### src/rtl/cpu_ctrl_pkg.sv
// cpu_ctrl_pkg
//    Shared types and widths for the processor control sequencer.
//    opcode_e     : instruction opcodes understood by the sequencer
//    alu_fcn_e    : function codes driven to the ALU
//    seq_state_e  : one-hot T-step encoding, S_IDLE doubles as T0
//    lastStep()   : the step in which a given opcode pulses done
//    aluFcnOf()   : ALU function code for an ALU opcode
package cpu_ctrl_pkg;

   localparam int NUM_REGS = 8;
   localparam int RSEL_W   = $clog2(NUM_REGS);
   localparam int OPC_W    = 4;
   localparam int FCN_W    = 4;
   localparam int DISP_W   = 4;
   localparam int STEP_W   = 5;

   typedef enum logic [OPC_W-1:0] {
      OP_DISPLAY = 4'd0,
      OP_LOAD    = 4'd1,
      OP_MOVE    = 4'd2,
      OP_ADD     = 4'd3,
      OP_SUB     = 4'd4,
      OP_AND     = 4'd5,
      OP_OR      = 4'd6,
      OP_XOR     = 4'd7,
      OP_NOT     = 4'd8
   } opcode_e;

   typedef enum logic [FCN_W-1:0] {
      FCN_NONE = 4'd0,
      FCN_ADD  = 4'd1,
      FCN_SUB  = 4'd2,
      FCN_AND  = 4'd3,
      FCN_OR   = 4'd4,
      FCN_XOR  = 4'd5,
      FCN_NOT  = 4'd6
   } alu_fcn_e;

   typedef enum logic [STEP_W-1:0] {
      S_IDLE = 5'b00001,
      S_T1   = 5'b00010,
      S_T2   = 5'b00100,
      S_T3   = 5'b01000,
      S_T4   = 5'b10000
   } seq_state_e;

   // Register-only instructions finish in T2, ALU instructions in T4, and
   // unsupported opcodes report illegal and finish immediately in T1.
   function automatic seq_state_e lastStep(input logic [OPC_W-1:0] opc);
      case (opc)
         OP_DISPLAY, OP_LOAD, OP_MOVE:                  return S_T2;
         OP_ADD, OP_SUB, OP_AND, OP_OR, OP_XOR, OP_NOT: return S_T4;
         default:                                       return S_T1;
      endcase
   endfunction

   function automatic logic [FCN_W-1:0] aluFcnOf(input logic [OPC_W-1:0] opc);
      case (opc)
         OP_ADD:  return FCN_ADD;
         OP_SUB:  return FCN_SUB;
         OP_AND:  return FCN_AND;
         OP_OR:   return FCN_OR;
         OP_XOR:  return FCN_XOR;
         OP_NOT:  return FCN_NOT;
         default: return FCN_NONE;
      endcase
   endfunction

endpackage

### src/rtl/ctrl_step_counter.sv
// ctrl_step_counter
//    One-hot T-step register for the control sequencer.
//    clock     : system clock
//    reset     : asynchronous active-high reset, returns to S_IDLE (T0)
//    advance_i : move to the next T-step
//    clear_i   : return to S_IDLE; wins over advance_i
//    step_o    : one-hot {T4..T0}
//    Holding is implicit when neither advance_i nor clear_i is set.
module ctrl_step_counter
   import cpu_ctrl_pkg::*;
(
   input  logic              clock,
   input  logic              reset,
   input  logic              advance_i,
   input  logic              clear_i,
   output logic [STEP_W-1:0] step_o
);

   seq_state_e state_q;
   seq_state_e state_d;

   // Next step: clear has priority, advance walks T0->T4, otherwise hold.
   always_comb begin
      state_d = state_q;
      if (clear_i) begin
         state_d = S_IDLE;
      end else if (advance_i) begin
         case (state_q)
            S_IDLE:  state_d = S_T1;
            S_T1:    state_d = S_T2;
            S_T2:    state_d = S_T3;
            S_T3:    state_d = S_T4;
            default: state_d = S_IDLE;
         endcase
      end
   end

   // Step register with asynchronous return to idle.
   always_ff @(posedge clock or posedge reset) begin
      if (reset) begin
         state_q <= S_IDLE;
      end else begin
         state_q <= state_d;
      end
   end

   assign step_o = state_q;

endmodule

### src/rtl/control_sequencer.sv
// control_sequencer
//    Self-timed control unit: accepts one instruction via instr_valid/instr_ready,
//    steps through T1..T4 and drives regfile, ALU and display strobes per step.
//    clock, reset            : system clock, asynchronous active-high reset
//    instr_valid/instr_ready : instruction handshake, ready only in IDLE
//    opcode, p1, p2, p3      : instruction fields, latched on accept
//    load_ack                : external data valid on the bus (LOAD waits for it)
//    abort                   : cancel current instruction, back to IDLE, no done
//    data                    : gate external data onto the bus
//    reg_in_en/_sel          : regfile write strobe and index
//    reg_out_en/_sel         : regfile read-to-bus strobe and index
//    alu_a_load/alu_b_load   : latch bus into ALU operand A / B
//    alu_res_out, alu_fcn    : ALU result onto bus, ALU function code
//    display_en/_code        : display latch strobe and mode
//    step                    : one-hot {T4..T0}
//    done, illegal           : one-cycle completion / unsupported-opcode pulses
//    All strobes are Moore outputs of the current step and latched instruction.
module control_sequencer
   import cpu_ctrl_pkg::*;
(
   input  logic              clock,
   input  logic              reset,
   input  logic              instr_valid,
   output logic              instr_ready,
   input  logic [OPC_W-1:0]  opcode,
   input  logic [RSEL_W-1:0] p1,
   input  logic [RSEL_W-1:0] p2,
   input  logic [RSEL_W-1:0] p3,
   input  logic              load_ack,
   input  logic              abort,
   output logic              data,
   output logic              reg_in_en,
   output logic [RSEL_W-1:0] reg_in_sel,
   output logic              reg_out_en,
   output logic [RSEL_W-1:0] reg_out_sel,
   output logic              alu_a_load,
   output logic              alu_b_load,
   output logic              alu_res_out,
   output logic [FCN_W-1:0]  alu_fcn,
   output logic              display_en,
   output logic [DISP_W-1:0] display_code,
   output logic [STEP_W-1:0] step,
   output logic              done,
   output logic              illegal
);

   logic [OPC_W-1:0]  opcode_q;
   logic [RSEL_W-1:0] p1_q;
   logic [RSEL_W-1:0] p2_q;
   logic [RSEL_W-1:0] p3_q;
   logic              advance;
   logic              clear;
   logic              accept;
   seq_state_e        curState;

   ctrl_step_counter u_step (
      .clock     (clock),
      .reset     (reset),
      .advance_i (advance),
      .clear_i   (clear),
      .step_o    (step)
   );

   assign curState = seq_state_e'(step);
   assign accept   = (curState == S_IDLE) && instr_valid;

   // Instruction latch: captured only on accept so later input changes are ignored.
   always_ff @(posedge clock or posedge reset) begin
      if (reset) begin
         opcode_q <= '0;
         p1_q     <= '0;
         p2_q     <= '0;
         p3_q     <= '0;
      end else if (accept) begin
         opcode_q <= opcode;
         p1_q     <= p1;
         p2_q     <= p2;
         p3_q     <= p3;
      end
   end

   // Step sequencing: abort and the opcode's last step return to IDLE; LOAD
   // holds in T1 until load_ack, and abort wins over load_ack there.
   always_comb begin
      advance = 1'b0;
      clear   = 1'b0;
      if (curState == S_IDLE) begin
         advance = instr_valid;
      end else if (abort || (curState == lastStep(opcode_q))) begin
         clear = 1'b1;
      end else if (!((opcode_q == OP_LOAD) && (curState == S_T1) && !load_ack)) begin
         advance = 1'b1;
      end
   end

   // Output decode: every strobe defaults low and is raised per opcode and step.
   always_comb begin
      instr_ready  = (curState == S_IDLE);
      data         = 1'b0;
      reg_in_en    = 1'b0;
      reg_in_sel   = '0;
      reg_out_en   = 1'b0;
      reg_out_sel  = '0;
      alu_a_load   = 1'b0;
      alu_b_load   = 1'b0;
      alu_res_out  = 1'b0;
      alu_fcn      = FCN_NONE;
      display_en   = 1'b0;
      display_code = '0;
      done         = 1'b0;
      illegal      = 1'b0;
      case (curState)
         S_T1: begin
            case (opcode_q)
               OP_DISPLAY: begin
                  reg_out_en   = 1'b1;
                  reg_out_sel  = p1_q;
                  display_en   = 1'b1;
                  display_code = {{(DISP_W-RSEL_W){1'b0}}, p2_q};
               end
               OP_LOAD: begin
                  data       = 1'b1;
                  reg_in_en  = 1'b1;
                  reg_in_sel = p1_q;
               end
               OP_MOVE: begin
                  reg_out_en  = 1'b1;
                  reg_out_sel = p1_q;
                  reg_in_en   = 1'b1;
                  reg_in_sel  = p2_q;
               end
               OP_ADD, OP_SUB, OP_AND, OP_OR, OP_XOR, OP_NOT: begin
                  reg_out_en  = 1'b1;
                  reg_out_sel = p2_q;
                  alu_a_load  = 1'b1;
               end
               default: begin
                  illegal = 1'b1;
                  done    = 1'b1;
               end
            endcase
         end
         S_T2: begin
            case (opcode_q)
               OP_DISPLAY, OP_LOAD, OP_MOVE: done = 1'b1;
               OP_NOT: alu_fcn = aluFcnOf(opcode_q);
               default: begin
                  alu_fcn     = aluFcnOf(opcode_q);
                  reg_out_en  = 1'b1;
                  reg_out_sel = p3_q;
                  alu_b_load  = 1'b1;
               end
            endcase
         end
         S_T3: begin
            alu_res_out = 1'b1;
            reg_in_en   = 1'b1;
            reg_in_sel  = p1_q;
         end
         S_T4: done = 1'b1;
         default: ;
      endcase
   end

endmodule

### config.mk
export PLATFORM = ihp-sg13g2
export DESIGN_NAME = control_sequencer
export DESIGN_NICKNAME = d
export VERILOG_FILES = /design/src/rtl/cpu_ctrl_pkg.sv /design/src/rtl/ctrl_step_counter.sv /design/src/rtl/control_sequencer.sv
export SDC_FILE = /design/constraint.sdc
export NUM_CORES = 1
export LEC_CHECK = 0
export ABC_AREA = 1
export BUFFER_PORTS_ARGS = -buffer_cell sg13g2_buf_2
export CAP_MARGIN = 20
export CORE_MARGIN = 20
export CORE_UTILIZATION = 30
export DETAILED_ROUTE_END_ITERATION = 6
export HOLD_SLACK_MARGIN = 0.15
export PLACE_DENSITY = 0.51
export SYNTH_ARGS = -nofsm -noshare
export SYNTH_HDL_FRONTEND = slang
export SYNTH_SLANG_ARGS = --single-unit
### constraint.sdc
create_clock -name clock -period 0.98 [get_ports clock]
set_input_delay 0.147 -clock clock [delete_from_list [all_inputs] [get_ports clock]]
set_output_delay 0.147 -clock clock [all_outputs]
set_load 0.02 [all_outputs]
==> results of run 1 <==
## synth_stat cells
library cell / number
nor4_1: 1
nand3b_1: 1
tielo: 1
nor3_2: 4
inv_2: 2
nand2_2: 5
dfrbpq_1: 18
buf_8: 1
buf_4: 1
nand2b_1: 1
nor2_1: 18
buf_1: 2
nor2b_2: 1
buf_2: 1
o21ai_1: 4
mux2_1: 6
nor3_1: 7
a21oi_1: 13
nor2_2: 1
nand2_1: 31
inv_1: 26
nand3_1: 13
a21oi_2: 1
## cells by family (layout without fill, tap and decap cells)
group / count (synthesis) / count (layout) / synth area share
AO/OA/AOI/OAI: 18 / 18 / 0.08045
buffers and inverters: 33 / 152 / 0.1038
flip-flops: 18 / 18 / 0.4204
multiplexers: 6 / 6 / 0.05190
other: 1 / 2 / 0.003460
AND/OR/NAND/NOR: 83 / 83 / 0.3400
## state kept, by name, indices dropped and copies added (netlist names)
signal and count:
p1_q 3, p2_q 3, opcode_q 4, p3_q 3
u_step.step_o 5
## per-layer routing
layer   GRT usage  wire [um]
Metal4          0         31
Metal5          0          0
Metal2     0.1294       3032
Metal3    0.09024       2798
## cell usage in the layout (no fill, tap or decap)
cell and count:
buf_2 48, nor3_2 10, dfrbpq_2 7, nand2_2 12, tielo 2, buf_16 1
inv_1 17, nor2b_2 1, buf_8 8, o21ai_1 4, inv_4 1, nand2_1 24
nor4_1 1, dlygate4sd3_1 11, a21oi_1 13, inv_2 12, nor2_1 5, mux2_1 6
nand2b_1 1, nor3_1 1, a21oi_2 1, nor2_2 14, nand3_1 13, nand3b_1 1
buf_1 47, buf_4 7, dfrbpq_1 11
## worst max path at each step
stage | start | endpoint | slack, ns | cells after the start
finish | u_step.step_o[4]$_DFFE_PP0P_ | display_code[2] | -0.31 | 7
detailed placement | u_step.step_o[4]$_DFFE_PP0P_ | reg_out_sel[1] | -0.12 | 8
global placement | u_step.step_o[4]$_DFFE_PP0P_ | reg_in_sel[1] | -0.1 | 8
floorplan | u_step.step_o[1]$_DFFE_PP0P_ | reg_out_sel[0] | -0.16 | 7
CTS | u_step.step_o[2]$_DFFE_PP0P_ | reg_in_sel[0] | -0.30 | 8
global route | u_step.step_o[4]$_DFFE_PP0P_ | reg_in_sel[0] | -0.41 | 8
## critical path: cells and delay by family, from the launching register on
kind,cells,cell delay [ns]
flops,1,0.20
simple gates,5,0.49
buf+inv,2,0.26
## metrics by stage
step | utilization | power, mW | setup slack (ns) | TNS (ns)
finish | 0.5307 | 3.548 | -0.3121 | -6.191
floorplan | - | 2.369 | -0.1613 | -2.648
CTS | 0.5301 | 3.532 | -0.2992 | -5.459
detailed placement | 0.4401 | 2.828 | -0.1227 | -2.789
global route | 0.5307 | 3.789 | -0.4142 | -9.906
global placement | 0.4401 | 2.815 | -0.09643 | -2.175
## power by group
| group | internal (mW) | switching, mW | total, mW |
|---|---|---|---|
| combinational | 0.801 | 0.825 | 1.63 |
| clock | 0.193 | 0.172 | 0.365 |
| sequential | 1.41 | 0.144 | 1.56 |
| total | 2.41 | 1.14 | 3.55 |
## cell type report
type                    count  area [um^2]
clock buffers               5        72.58
clock inverters             2        10.89
fillers                   393         3094
inverters                  28        179.6
multi-input cells         107         1107
flip-flops and latches     18        894.5
tie cells                   2        14.52
repair buffers            117         1219
## timing repair
| action | in CTS | in global routing |
|---|---|---|
| resized for setup | 41 | 8 |
| endpoints found under the setup margin | 40 | 40 |
| setup buffers | 16 | 3 |
| pin swaps | 16 | 9 |
| hold endpoints to repair | 11 | 0 |
| hold buffers | 11 | 0 |
==> out/qor_table.md, run 1 <==
| Stage | Parameter | This run |
| --- | --- | --- |
| clock tree | Maximum root-to-sink buffer count | 2 |
| logic synthesis | Number of library cell types mapped by synthesis | 23 |
| clock tree | Clock tree from TritonCTS | built |
| detailed routing | Final routed wirelength across all metal layers | 5863 um |
| logic synthesis | Largest cells by area after synthesis | dfrbpq_1, nand2_1, inv_1 |
| power | Max VDD drop | 13.74 mV |
| sta | Minimum clock period | 1.292 ns |
| clock tree | Number of levels in the clock H-tree | 2 |
| sta | Rel. slew slack | 0.9210 |
| die | Num rows | 21 |
| hold path | Cell depth of the worst min-delay path | 2 |
| worst setup path | CP max stage cell | dfrbpq_2 |
| global route | Maximum number of pins on one net before global-route repair | 9 |
| global route | Initial antenna violation count | 0 |
| worst setup path | Depth of the worst register-to-register path | 9 |
| place | Area after detailed placement | 2901 um^2 |
| clock tree | Number of sinks handled by clock tree synthesis | 18 |
| logic synthesis | Summed instance area of the synthesized netlist | 2097 um^2 |
| worst setup path | Worst path most repeated cell | nor3_2 |
| clock tree | Root buffer selected by CTS | buf_4 |
| cells and area | Post-route standard cell area excluding fillers | 3498 um^2 |
| die | Die outline area | 15,280 um^2 |
| outcome | Violations in the final reports | negative setup slack |
| sta | Measured slew at the worst slew-check pin | 0.1981 ns |
| detailed routing | Vias after detailed routing | 1,384 |
| die | Starting utilization of the core area | 0.3182 |
| detailed routing | Number of DRC violations after detailed routing | 0 |
| logic synthesis | Synth top area share | 0.4204 |
| detailed routing | Total iterations of the first detailed-routing run | 4 |
| detailed routing | Detail Route Antenna Nets | 0 |
| die | Die width | 123.6 um |
| worst setup path | Required time of the critical path | 0.83 ns |
| clock tree | Clock network latency to the later pin of the worst-skew pair | 0.19 ns |
| worst setup path | Largest fanout of any net on the critical path | 5 |
| hold path | Worst hold start | p1[1] |
| worst setup path | Slowest cell delay on critical path | 0.20 ns |
| worst setup path | Type of the worst setup path | flop to output port |
| sta | Slack of the critical path | -0.3121 ns |
| global route | Via count of the first global-routing pass | 1,519 |
| cells and area | Final net count | 297 |
| sta | Final setup viols | 40 |
| place | Placed wire-length estimate | 4601 um |
| die | Number of I/O pins | 47 |
| sta | Worst setup skew after layout | 0.002712 ns |
| power | Total power per unit cell area | 1014 nW/um^2 |
| power | Leakage | 220.2 nW |
| hold path | Hold Crit Class | input pin to flop |
| outcome | Run status | complete, but fails checks |
| run | Count of max-cap constraint violations | 0 |
| logic synthesis | Post-Synthesis Cells | 159 |
| logic synthesis | Post-Syn Area per Cell | 13.19 um^2 |
| sta | Final worst hold slack | 0.1553 ns |
| sta | Maximum frequency from static timing analysis | 773.9 MHz |
| place | Cell total after placement | 250 |
| cells and area | Share of cells above drive strength 1 | 0.4373 |
| worst setup path | Worst EP arrival | 1.15 ns |
| clock tree | Number of buffers created by CTS | 5 |
| hold path | Destination of the worst hold path | p1_q[1]$_DFFE_PP0P_ |
| detailed routing | Vias per std cell | 4.961 |
| cells and area | Area growth from synthesis to layout | 66.78% |
| global route | Total overflow reported by the global router | 0 |
| sta | Count of final hold-check violations | 0 |
| logic synthesis | Register bit count reported by yosys | 18 |
| cells and area | Final cell count without fillers | 279 |
| detailed routing | Detailed-route wire length per cell | 21.01 um |
| sta | Total count of max-transition violations in the final report | 0 |
| worst setup path | R2R Path Start | u_step.step_o[4]$_DFFE_PP0P_ |
| global route | Global-route wire length before repair | 9216 um |
| detailed routing | Number of violations reported at the end of detailed-routing iteration 0 | 36 |
| cells and area | ANT cells | 0 |
| sta | Pins over their fanout limit | 0 |
| place | Weighted congestion at the end of routability-driven global placement | 0.5595 |
| worst setup path | Worst reg-to-reg setup slack | -0.12 ns |
| clock tree | Clock transition at the registers of the reported paths | 0.04 ns |
| die | Die Height | 123.6 um |
| global route | Overall track demand over capacity in global routing | 0.05380 |
| logic synthesis | Library cell with the largest summed area after synthesis | dfrbpq_1 |
| sta | Unrepaired setup endpoints after global routing | true |
| place | Number of port buffers | 44 |
| worst setup path | Reg2Reg Capture Point | u_step.step_o[0]$_DFFE_PP1P_ |
| logic synthesis | Seq/Total Area, Yosys | 0.4204 |
| worst setup path | Setup crit end kind | output port |
| worst setup path | Worst-path cell chain | nor3_2 -> nand3_1 -> nor2b_2 -> nand2_2 -> buf_1 -> nor3_2 -> buf_2 |
| worst setup path | Kind of start point of the critical path | flop |
| sta | Part of the cycle the worst path needs | 1.319 |
| die | Area of the core | 6592 um^2 |
| die | Tapcells inserted | 0 |
| logic synthesis | Number of warnings reported in the yosys synthesis log | 1 |
No activity file was read; power rests on OpenSTA's default activity.
==> run 2, diff against run 1 <==
--- a/config.mk
+++ b/config.mk
@@ -8,11 +8,13 @@
 export ABC_AREA = 1
 export BUFFER_PORTS_ARGS = -buffer_cell sg13g2_buf_2
 export CAP_MARGIN = 20
+export CELL_PAD_IN_SITES_DETAIL_PLACEMENT = 2
+export CELL_PAD_IN_SITES_GLOBAL_PLACEMENT = 2
 export CORE_MARGIN = 20
-export CORE_UTILIZATION = 30
+export CORE_UTILIZATION = 27
 export DETAILED_ROUTE_END_ITERATION = 6
 export HOLD_SLACK_MARGIN = 0.15
-export PLACE_DENSITY = 0.51
+export PLACE_DENSITY = 0.75
 export SYNTH_ARGS = -nofsm -noshare
 export SYNTH_HDL_FRONTEND = slang
 export SYNTH_SLANG_ARGS = --single-unit
==> run 2 against run 1 <==
Sequential share of layout area decreased by 3.2 points. Worst hold slack better by 0.025 ns. The flow still finishes with violations (negative setup slack). Wire length grew 59%. Largest cell class unchanged. Highest routed layer unchanged.
==> out/qor_table.md, run 2 (synthesized netlist as in run 1, its figures left out) <==
| Stage | Parameter | This run | Delta |
| --- | --- | --- | --- |
| power | Switching portion of total power | 0.3629 | was 0.3214 |
| cells and area | Flip-flop count of the largest register after layout | 5 | unchanged |
| run | Count of max-cap constraint violations | 0 | unchanged |
| clock tree | Clock tree from TritonCTS | built | unchanged |
| die | Num rows | 22 | was 21 |
| clock tree | Root buffer selected by CTS | buf_4 | unchanged |
| place | Cell total after placement | 249 | was 250 |
| global route | Overall track demand over capacity in global routing | 0.07124 | was 0.05380 |
| power | Total power per unit cell area | 1016 nW/um^2 | was 1014 nW/um^2 |
| sta | Measured slew at the worst slew-check pin | 0.2543 ns | was 0.1981 ns |
| sta | Maximum frequency from static timing analysis | 667.1 MHz | was 773.9 MHz |
| detailed routing | Wire length the detailed router placed on Metal2 | 5356 um | was 3032 um |
| detailed routing | Vias after detailed routing | 1,623 | was 1,384 |
| cells and area | Final cell count without fillers | 293 | was 279 |
| global route | Total overflow reported by the global router | 0 | unchanged |
| clock tree | Number of levels in the clock H-tree | 2 | unchanged |
| cells and area | Final net count | 311 | was 297 |
| cells and area | Share of cells above drive strength 1 | 0.5461 | was 0.4373 |
| die | Area of the core | 7305 um^2 | was 6592 um^2 |
| global route | Global-route wire length before repair | 12,560 um | was 9216 um |
| die | Starting utilization of the core area | 0.2871 | was 0.3182 |
| clock tree | Number of sinks handled by clock tree synthesis | 18 | unchanged |
| sta | Rel. slew slack | 0.8986 | was 0.9210 |
| global route | Via count of the first global-routing pass | 1,694 | was 1,519 |
| cells and area | Leading cell type in the layout, fill and taps excluded | buf_2 | unchanged |
| worst setup path | Slowest cell delay on critical path | 0.21 ns | was 0.20 ns |
| place | Number of port buffers | 44 | unchanged |
| cells and area | Filler Cells Inserted | 462 | was 393 |
| power | Psw | 1.469 mW | was 1.141 mW |
| outcome | Violations in the final reports | negative setup slack | unchanged |
| sta | Slack of the critical path | -0.5191 ns | was -0.3121 ns |
| die | Die width | 128.1 um | was 123.6 um |
| global route | Maximum number of pins on one net before global-route repair | 9 | unchanged |
| die | Tapcells inserted | 0 | unchanged |
| power | Fraction of power consumed by combinational cells | 0.512 | was 0.458 |
| worst setup path | Required time of the critical path | 0.83 ns | about the same |
| detailed routing | Number of DRC violations after detailed routing | 0 | unchanged |
| sta | Final worst hold slack | 0.1803 ns | was 0.1553 ns |
| sta | Count of final hold-check violations | 0 | unchanged |
| sta | Unrepaired setup endpoints after global routing | true | unchanged |
| power | Portion of total power attributed to sequential cells | 0.387 | was 0.439 |
| clock tree | Clock network latency to the later pin of the worst-skew pair | 0.20 ns | was 0.19 ns |
| detailed routing | Metal4 Wirelength | 343 um | was 31 um |
| detailed routing | Number of violations reported at the end of detailed-routing iteration 0 | 80 | was 36 |
| place | Placed wire-length estimate | 5655 um | was 4601 um |
| worst setup path | Setup crit end kind | output port | unchanged |
| sta | Minimum clock period | 1.499 ns | was 1.292 ns |
| power | Cell-internal power | 2.578 mW | was 2.407 mW |
| detailed routing | Detailed-route wire length per cell | 31.75 um | was 21.01 um |
| worst setup path | Kind of start point of the critical path | flop | unchanged |
| outcome | Run status | complete, but fails checks | unchanged |
| global route | Initial antenna violation count | 0 | unchanged |
| worst setup path | CP max stage cell | dfrbpq_2 | unchanged |
| cells and area | ANT cells | 0 | unchanged |
| power | Proportion of power drawn by the clock network | 0.101 | was 0.103 |
| sta | Worst setup skew after layout | 0.01136 ns | was 0.002712 ns |
| sta | Part of the cycle the worst path needs | 1.530 | was 1.319 |
| power | Max VDD drop | 15.73 mV | was 13.74 mV |
| cells and area | Area growth from synthesis to layout | 89.88% | was 66.78% |
| clock tree | Maximum root-to-sink buffer count | 2 | unchanged |
| clock tree | Clock transition at the registers of the reported paths | 0.05 ns | was 0.04 ns |
| die | Number of I/O pins | 47 | unchanged |
| detailed routing | Metal3 Wirelength | 3603 um | was 2798 um |
| detailed routing | Final routed wirelength across all metal layers | 9304 um | was 5863 um |
| detailed routing | Vias per std cell | 5.539 | was 4.961 |
| worst setup path | Worst EP arrival | 1.35 ns | was 1.15 ns |
| place | Weighted congestion at the end of routability-driven global placement | 0.5496 | was 0.5595 |
| die | Die outline area | 16,420 um^2 | was 15,280 um^2 |
| sta | Final setup viols | 40 | unchanged |
| die | Die Height | 128.1 um | was 123.6 um |
| power | Leakage | 242.0 nW | was 220.2 nW |
| detailed routing | Detail Route Antenna Nets | 0 | unchanged |
| clock tree | Number of buffers created by CTS | 5 | unchanged |
| worst setup path | Type of the worst setup path | flop to output port | unchanged |
| hold path | Hold Crit Class | input pin to flop | unchanged |
| sta | Pins over their fanout limit | 0 | unchanged |
| sta | Total count of max-transition violations in the final report | 0 | unchanged |
| worst setup path | Worst-path cell chain | nor3_2 -> nand3_1 -> nor2b_2 -> buf_2 -> nand2_2 -> nand2_2 -> nand2_1 -> o21ai_1 -> buf_2 | was nor3_2 -> nand3_1 -> nor2b_2 -> nand2_2 -> buf_1 -> nor3_2 -> buf_2 |
| cells and area | Leading cell types in the layout, fill and taps excluded | buf_2, buf_1, nand2_2 | was buf_2, buf_1, nand2_1 |
| worst setup path | Largest fanout of any net on the critical path | 3 | was 5 |
| detailed routing | Total iterations of the first detailed-routing run | 4 | unchanged |
==> run 2: layout make-up <==
type	count	area (um^2)	share of cell area
flip-flops and latches	18	892.7	0.2241
clock buffers	5	72.58	0.01822
tie cells	2	14.52	0.003645
inverters	28	206.8	0.05194
multi-input cells	107	1165	0.2925
repair buffers	131	1620	0.4068
clock inverters	2	10.89	0.002733
==> run 2: power groups by stage <==
stage / Sequential, mW / Combinational [mW] / Clock (mW)
floorplan: 1.54 / 0.833 / 0
global placement: 1.54 / 1.32 / 0
detailed placement: 1.55 / 1.38 / 0
CTS: 1.55 / 1.74 / 0.386
global route: 1.59 / 2.23 / 0.439
finish: 1.57 / 2.07 / 0.407
==> run 2: layer usage <==
layer / global-route usage / part of all wire
Metal5: 0 / 0
Metal4: 0 / 0.037
Metal3: 0.1012 / 0.39
Metal2: 0.1956 / 0.58
==> run 2: stage by stage <==
| step | setup WS (ns) | instance area, um^2 | utilization | TNS (ns) | power [mW] |
|---|---|---|---|---|---|
| after floorplan | -0.1613 | 2197 | - | -2.648 | 2.369 |
| after global placement | -0.1465 | 2919 | 0.3997 | -2.295 | 2.858 |
| after detailed placement | -0.2329 | 2919 | 0.3997 | -4.665 | 2.921 |
| after CTS | -0.4080 | 3600 | 0.4928 | -10.05 | 3.670 |
| after global routing | -0.5786 | 3983 | 0.5452 | -15.11 | 4.252 |
| final | -0.5191 | 3983 | 0.5452 | -12.25 | 4.047 |
==> run 2: path summary, 6_finish.rpt <==
kind	from	end	slack [ns]	cells past startpoint
max	u_step.step_o[4]$_DFFE_PP0P_	reg_in_sel[0]	-0.52	9
min	abort	u_step.step_o[2]$_DFFE_PP0P_	0.18	4
max reg2reg	u_step.step_o[4]$_DFFE_PP0P_	u_step.step_o[0]$_DFFE_PP1P_	-0.40	11
min reg2reg	p3_q[2]$_DFFE_PP0P_	p3_q[2]$_DFFE_PP0P_	0.32	1
max in group asynchronous	reset	p1_q[1]$_DFFE_PP0P_	0.43	3
min in group asynchronous	reset	p3_q[2]$_DFFE_PP0P_	0.25	2
==> run 2: critical path, delay by kind of cell (launching register included) <==
| kind | cells | cell delay (ns) |
|---|---|---|
| flip-flops | 1 | 0.21 |
| buffers and inverters | 2 | 0.25 |
| AND/OR/NAND/NOR | 6 | 0.62 |
| AO/OA/AOI/OAI | 1 | 0.08 |
==> run 2: what timing repair did <==
item	CTS	global route
pin swaps	17	23
gates resized for setup	49	54
hold endpoints to repair	11	2
hold buffers	11	2
setup endpoints to repair	40	40
setup buffers	23	17
